[src/rtl/cde_prescale_monitor_if.sv]
// Tick/flag bundle for cde_prescale_monitor: the tick source side drives
// tick_in and clear_err, the monitor drives the measurement and health flags.
interface cde_prescale_monitor_if #(
  parameter int CNT_SIZE = 8
);
  logic                tick_in;
  logic                clear_err;
  logic [CNT_SIZE-1:0] period_out;
  logic                period_valid;
  logic                locked;
  logic                err_period;
  logic                err_timeout;

  modport master (
    output tick_in, clear_err,
    input  period_out, period_valid, locked, err_period, err_timeout
  );

  modport slave (
    input  tick_in, clear_err,
    output period_out, period_valid, locked, err_period, err_timeout
  );
endinterface

[src/rtl/cde_prescale_monitor.sv]
// Receive-side health monitor for a periodic single-cycle tick: measures
// tick-to-tick period, tracks lock, and records sticky period/timeout errors.
module cde_prescale_monitor #(
  parameter int EXP_PERIOD = 13,
  parameter int TOL        = 0,
  parameter int LOCK_COUNT = 4,
  parameter int TIMEOUT    = 26,
  parameter int CNT_SIZE   = 8
) (
  input  logic                    clk,
  input  logic                    reset,
  cde_prescale_monitor_if.slave   bus
);

  localparam int MW = (LOCK_COUNT > 1) ? $clog2(LOCK_COUNT) : 1;
  localparam logic [CNT_SIZE-1:0] CNT_MAX = {CNT_SIZE{1'b1}};
  localparam logic [CNT_SIZE-1:0] TO_LAST = CNT_SIZE'(TIMEOUT - 1);
  localparam logic [MW-1:0]       MC_LAST = MW'(LOCK_COUNT - 1);
  localparam logic [CNT_SIZE:0]   EXP_W   = (CNT_SIZE + 1)'(EXP_PERIOD);
  localparam logic [CNT_SIZE:0]   TOL_W   = (CNT_SIZE + 1)'(TOL);

  typedef enum logic [1:0] {
    IDLE    = 2'd0,
    ACQUIRE = 2'd1,
    LOCKED  = 2'd2
  } state_t;

  state_t              state, state_n;
  logic [CNT_SIZE-1:0] cnt, cnt_n;
  logic [MW-1:0]       match_cnt, match_cnt_n;
  logic [CNT_SIZE-1:0] period_out, period_out_n;
  logic                period_valid, period_valid_n;
  logic                locked, locked_n;
  logic                err_period, err_period_n;
  logic                err_timeout, err_timeout_n;

  logic [CNT_SIZE-1:0] cnt_inc;
  logic [CNT_SIZE:0]   period_w;
  logic [CNT_SIZE:0]   diff;
  logic                match;
  logic                timeout;

  // Saturating increment doubles as the measured period (cnt holds cycles-1);
  // the deviation is taken one bit wider so neither subtraction can wrap.
  always_comb begin
    cnt_inc  = (cnt == CNT_MAX) ? CNT_MAX : cnt + CNT_SIZE'(1);
    period_w = {1'b0, cnt_inc};
    if (period_w >= EXP_W) begin
      diff = period_w - EXP_W;
    end else begin
      diff = EXP_W - period_w;
    end
    match   = (diff <= TOL_W);
    timeout = (cnt == TO_LAST) && !bus.tick_in;
  end

  // Next-state and output decode; a sticky flag set in a given cycle
  // overrides a simultaneous clear_err.
  always_comb begin
    state_n        = state;
    cnt_n          = bus.tick_in ? {CNT_SIZE{1'b0}} : cnt_inc;
    match_cnt_n    = match_cnt;
    period_out_n   = period_out;
    period_valid_n = 1'b0;
    locked_n       = locked;
    err_period_n   = bus.clear_err ? 1'b0 : err_period;
    err_timeout_n  = bus.clear_err ? 1'b0 : err_timeout;

    case (state)
      IDLE: begin
        cnt_n = {CNT_SIZE{1'b0}};
        if (bus.tick_in) begin
          state_n     = ACQUIRE;
          match_cnt_n = {MW{1'b0}};
        end else begin
          state_n = IDLE;
        end
      end
      ACQUIRE: begin
        if (bus.tick_in) begin
          period_out_n   = cnt_inc;
          period_valid_n = 1'b1;
          if (match && (match_cnt == MC_LAST)) begin
            state_n  = LOCKED;
            locked_n = 1'b1;
          end else if (match) begin
            match_cnt_n = match_cnt + MW'(1);
          end else begin
            match_cnt_n = {MW{1'b0}};
          end
        end else if (timeout) begin
          state_n       = IDLE;
          cnt_n         = {CNT_SIZE{1'b0}};
          locked_n      = 1'b0;
          err_timeout_n = 1'b1;
        end else begin
          state_n = ACQUIRE;
        end
      end
      LOCKED: begin
        if (bus.tick_in) begin
          period_out_n   = cnt_inc;
          period_valid_n = 1'b1;
          if (!match) begin
            state_n      = ACQUIRE;
            match_cnt_n  = {MW{1'b0}};
            locked_n     = 1'b0;
            err_period_n = 1'b1;
          end else begin
            state_n = LOCKED;
          end
        end else if (timeout) begin
          state_n       = IDLE;
          cnt_n         = {CNT_SIZE{1'b0}};
          locked_n      = 1'b0;
          err_timeout_n = 1'b1;
        end else begin
          state_n = LOCKED;
        end
      end
      default: begin
        state_n     = IDLE;
        cnt_n       = {CNT_SIZE{1'b0}};
        match_cnt_n = {MW{1'b0}};
        locked_n    = 1'b0;
      end
    endcase
  end

  // State and output registers; reset outranks every input including tick_in.
  always_ff @(posedge clk) begin
    if (reset) begin
      state        <= IDLE;
      cnt          <= {CNT_SIZE{1'b0}};
      match_cnt    <= {MW{1'b0}};
      period_out   <= {CNT_SIZE{1'b0}};
      period_valid <= 1'b0;
      locked       <= 1'b0;
      err_period   <= 1'b0;
      err_timeout  <= 1'b0;
    end else begin
      state        <= state_n;
      cnt          <= cnt_n;
      match_cnt    <= match_cnt_n;
      period_out   <= period_out_n;
      period_valid <= period_valid_n;
      locked       <= locked_n;
      err_period   <= err_period_n;
      err_timeout  <= err_timeout_n;
    end
  end

  assign bus.period_out   = period_out;
  assign bus.period_valid = period_valid;
  assign bus.locked       = locked;
  assign bus.err_period   = err_period;
  assign bus.err_timeout  = err_timeout;

endmodule

[src/flat_wrapper.sv]
// flat-port wrapper written by rule: the top's interface ports become plain ports
module cde_prescale_monitor_flat 
#(
  parameter int EXP_PERIOD = 13,
  parameter int TOL        = 0,
  parameter int LOCK_COUNT = 4,
  parameter int TIMEOUT    = 26,
  parameter int CNT_SIZE   = 8
)
  (clk, reset, bus_tick_in, bus_clear_err, bus_period_out, bus_period_valid, bus_locked, bus_err_period, bus_err_timeout);
  cde_prescale_monitor_if #(.CNT_SIZE(CNT_SIZE)) bus_i ();
  input  logic clk;
  input  logic reset;
  input wire logic [$bits(bus_i.tick_in)-1:0] bus_tick_in;
  input wire logic [$bits(bus_i.clear_err)-1:0] bus_clear_err;
  output wire logic [$bits(bus_i.period_out)-1:0] bus_period_out;
  output wire logic [$bits(bus_i.period_valid)-1:0] bus_period_valid;
  output wire logic [$bits(bus_i.locked)-1:0] bus_locked;
  output wire logic [$bits(bus_i.err_period)-1:0] bus_err_period;
  output wire logic [$bits(bus_i.err_timeout)-1:0] bus_err_timeout;
  assign bus_i.tick_in = bus_tick_in;
  assign bus_i.clear_err = bus_clear_err;
  assign bus_period_out = bus_i.period_out;
  assign bus_period_valid = bus_i.period_valid;
  assign bus_locked = bus_i.locked;
  assign bus_err_period = bus_i.err_period;
  assign bus_err_timeout = bus_i.err_timeout;
  cde_prescale_monitor #(.EXP_PERIOD(EXP_PERIOD), .TOL(TOL), .LOCK_COUNT(LOCK_COUNT), .TIMEOUT(TIMEOUT), .CNT_SIZE(CNT_SIZE)) u_core (.clk(clk), .reset(reset), .bus(bus_i));
endmodule
[config.mk]
export PLATFORM = ihp-sg13g2
export DESIGN_NAME = cde_prescale_monitor_flat
export DESIGN_NICKNAME = d
export VERILOG_FILES = /design/src/rtl/cde_prescale_monitor_if.sv /design/src/rtl/cde_prescale_monitor.sv /design/src/flat_wrapper.sv
export SDC_FILE = /design/constraint.sdc
export NUM_CORES = 1
export LEC_CHECK = 0
export ABC_AREA = 1
export BUFFER_PORTS_ARGS = -buffer_cell sg13g2_buf_4
export CAP_MARGIN = 20
export CELL_PAD_IN_SITES_DETAIL_PLACEMENT = 0
export CELL_PAD_IN_SITES_GLOBAL_PLACEMENT = 2
export CORE_MARGIN = 30
export CORE_UTILIZATION = 38
export CTS_BUF_LIST = sg13g2_buf_8
export CTS_CLUSTER_SIZE = 4
export DETAILED_ROUTE_END_ITERATION = 8
export PLACE_DENSITY = 0.83
export SLEW_MARGIN = 20
export SYNTH_ARGS = -nofsm -noshare
export SYNTH_HDL_FRONTEND = slang
export SYNTH_SLANG_ARGS = --single-unit
[constraint.sdc]
create_clock -name clk -period 1.25 [get_ports clk]
set_input_delay 0 -clock clk [delete_from_list [all_inputs] [get_ports clk]]
set_output_delay 0 -clock clk [all_outputs]
set_load 0.1 [all_outputs]
==> metrics.cfg <==
[run_status]
status=finished, final reports clean

[min_path]
holdPathEnd=u_core.bus.err_period$_SDFF_PP0_
min_from=bus_clear_err
hp-class=in -> reg
hold_depth=4

[clocking]
cts_buffer_depth=2
hold_buffers=1
clkLatencyLatePin_ps=140
cts_root_buffer=buf_8
clk_pin_slew_ps=30
postCtsSetupRepairBufs=0
cts_resized=0
cts_tree=built
htreeDepth=2
clock_sinks=24
numCtsBuffers=5

[drt]
wl_um=4036
wl_metal3_um=1472
wl_metal2_um=2503
wl_per_cell_um=20.49
drt-initial-drc-count=28
antenna_left=0
drc=0
dr.pass1.iters=4
vias=1017
dr_wl_metal4_um=59
routed_via_density=5.162

[floorplan]
die_height_um=136.5
num_io_pins=16
start_util=0.3877
die_w_um=136.5
dieArea_mm2=0.01863
fp-row-count=20
core_area_mm2=0.005734
nWellTaps=0

[synth]
ys_warn_count=1
synth_comb_area_leader=simple AND/OR/NAND/NOR gates
synthTopCellsByArea=dfrbpq_1, nand2_1, nor2_1
yosysTopAreaCellShare=0.5291
yosysSeqAreaShare=0.5291
synth_xor_area_frac=0.01306
synth_area_per_cell_um2=14.62
synthMuxAreaShare=0
syn_inst=152
synth_top_area_cell=dfrbpq_1
synth_compound_area_frac=0.09049
synth_area_mm2=0.002223
synth_seq_cells=24
ys_types=23
synth-simple-area-share=0.2988

[power]
ir_worst_vdd_mv=6.439
p_leak_nw=197.9
power.density_mw_per_mm2=661.7

[global_routing]
grt_pass1_vias=1063
antenna_found_initial=0
grt_max_degree=9
grt_pass1_wl_um=6580
grt_usage=0.03298
grt_remaining_overflow=0

[critical_path]
r2r_cells=8
path_class=reg -> reg
reg2reg_setup_slack_ps=140
critical-path-max-stage-delay_ps=220
start_kind=register
r2r-end=u_core.cnt[3]$_SDFF_PP0_
path_cells=nand2_2 > nor2_2 > nand2_2 > nor2b_2 > nand2_2 > nor2_2 > a21oi_1 > nor2_1
crit_buf_inv=0
path_common_cell=nand2_2
cp-end-kind=register
arrival_ps=1120
cp_max_fo=6
crit_slowest_cell=dfrbpq_1
r2r-start=u_core.cnt[1]$_SDFF_PP0_
critPathRequiredTime_ps=1260
cp_top_family=simple AND/OR/NAND/NOR gates

[sta]
timing.slew.headroom=0.9274
fmax_ghz=0.9021
layout_min_cycle_time_ps=1109
drv_slew=0
fin_skew_ps=2.789
worst_slew_pin_slew_ps=182.0
finalSetupTns_ps=0
setup_viol=0
fin_crit_sh=0.8868
rsz0062_at_grt=false
final_hold_viol_count=0
drv_fanout=0

[final_layout]
drive_gt1_frac=0.1777
fin_cells=197
area_delta_synth_final_pct=23.59
layout_commonest_cell=nand2_1
diodes=0
final_net_count=203
layout_common_cells=nand2_1, dfrbpq_1, tiehi

[placed_design]
dp_cells=191
gp_congestion=0.4826
place_hpwl_um=3337
io_buffers=15

[flow_run]
drv_cap=0

[power breakdown]
| part | internal, W | total (W) | switching (W) |
|---|---|---|---|
| sequential | 0.00109 | 0.00111 | 0.0000152 |
| combinational | 0.0000664 | 0.000230 | 0.000163 |
| clock | 0.000295 | 0.000481 | 0.000186 |
| total | 0.00145 | 0.00182 | 0.000365 |
[stage by stage]
step / utilization / total power [W] / instance area, um2 / worst slack (ps) / hold slack (ps)
5_1_grt: 0.4791 / 0.001873 / 2747 / 57.72 / 92.13
4_1_cts: 0.4791 / 0.001835 / 2747 / 135.0 / 67.88
3_3_place_gp: 0.4557 / 0.001346 / 2613 / 164.7 / 150.6
2_1_floorplan: - / 0.001282 / 2390 / 358.2 / 52.72
6_report: 0.4791 / 0.001818 / 2747 / 141.5 / 77.03
3_5_place_dp: 0.4557 / 0.001346 / 2613 / 147.9 / 153.3
[cells by family after synthesis]
family | count (synthesis)
xor+xnor | 2
compound gates | 20
simple gates | 80
flops | 24
buf+inv | 25
other cells | 1
[worst reg2reg max path, stage by stage (launching register included)]
cell      delay [ps]
dfrbpq_1         220
nand2_2           90
nor2_2           100
nand2_2           90
nor2b_2           80
nand2_2           70
nor2_2           120
a21oi_1           90
nor2_1           110
[flip-flops by register name, summed over array words and instances, names as in the netlist]
name and flops:
u_core.state 2, u_core.bus.period_valid 1, u_core.bus.period_out 8, u_core.bus.locked 1, u_core.bus.err_timeout 1, u_core.cnt 8, u_core.bus.err_period 1, u_core.match_cnt 2
[area by class of cell]
type,count,area [um2]
fill,349,2987
sequential,24,1176
multi-input combinational,102,894.5
timing repair buffer,18,248.6
tie,24,174.2
inverter,24,136.1
clock buffer,5,117.9
[synthesized netlist by cell type (all sizes together)]
| library cell | number |
|---|---|
| a21oi | 9 |
| a22oi | 8 |
| and2 | 1 |
| and3 | 1 |
| buf | 1 |
| dfrbpq | 24 |
| inv | 24 |
| nand2 | 32 |
| nand2b | 1 |
| nand3 | 10 |
| nor2 | 27 |
| nor2b | 5 |
| nor3 | 2 |
| nor4 | 1 |
| o21ai | 3 |
| tiehi | 1 |
| xnor2 | 1 |
| xor2 | 1 |
[per-layer routing]
| layer | vias up | GRT usage | part of all wire |
|---|---|---|---|
| Metal1 | 567 | - | - |
| Metal2 | 433 | 0.09271 | 0.62 |
| Metal3 | 17 | 0.04490 | 0.36 |
| Metal4 | 0 | 0 | 0.015 |
| Metal5 | - | 0 | 0 |
[worst max-delay path by stage]
stage,depth (start not counted),endpoint,slack (ps),from
detailed placement,8,u_core.cnt[3]$_SDFF_PP0_,150,u_core.cnt[1]$_SDFF_PP0_
floorplan,8,u_core.bus.period_out[2]$_SDFFE_PP0P_,360,u_core.cnt[1]$_SDFF_PP0_
global placement,8,u_core.cnt[3]$_SDFF_PP0_,160,u_core.cnt[1]$_SDFF_PP0_
global route,8,u_core.cnt[3]$_SDFF_PP0_,60,u_core.cnt[1]$_SDFF_PP0_
CTS,8,u_core.cnt[3]$_SDFF_PP0_,140,u_core.cnt[1]$_SDFF_PP0_
finish,8,u_core.cnt[3]$_SDFF_PP0_,140,u_core.cnt[1]$_SDFF_PP0_
(Power assumes the default switching activity.)
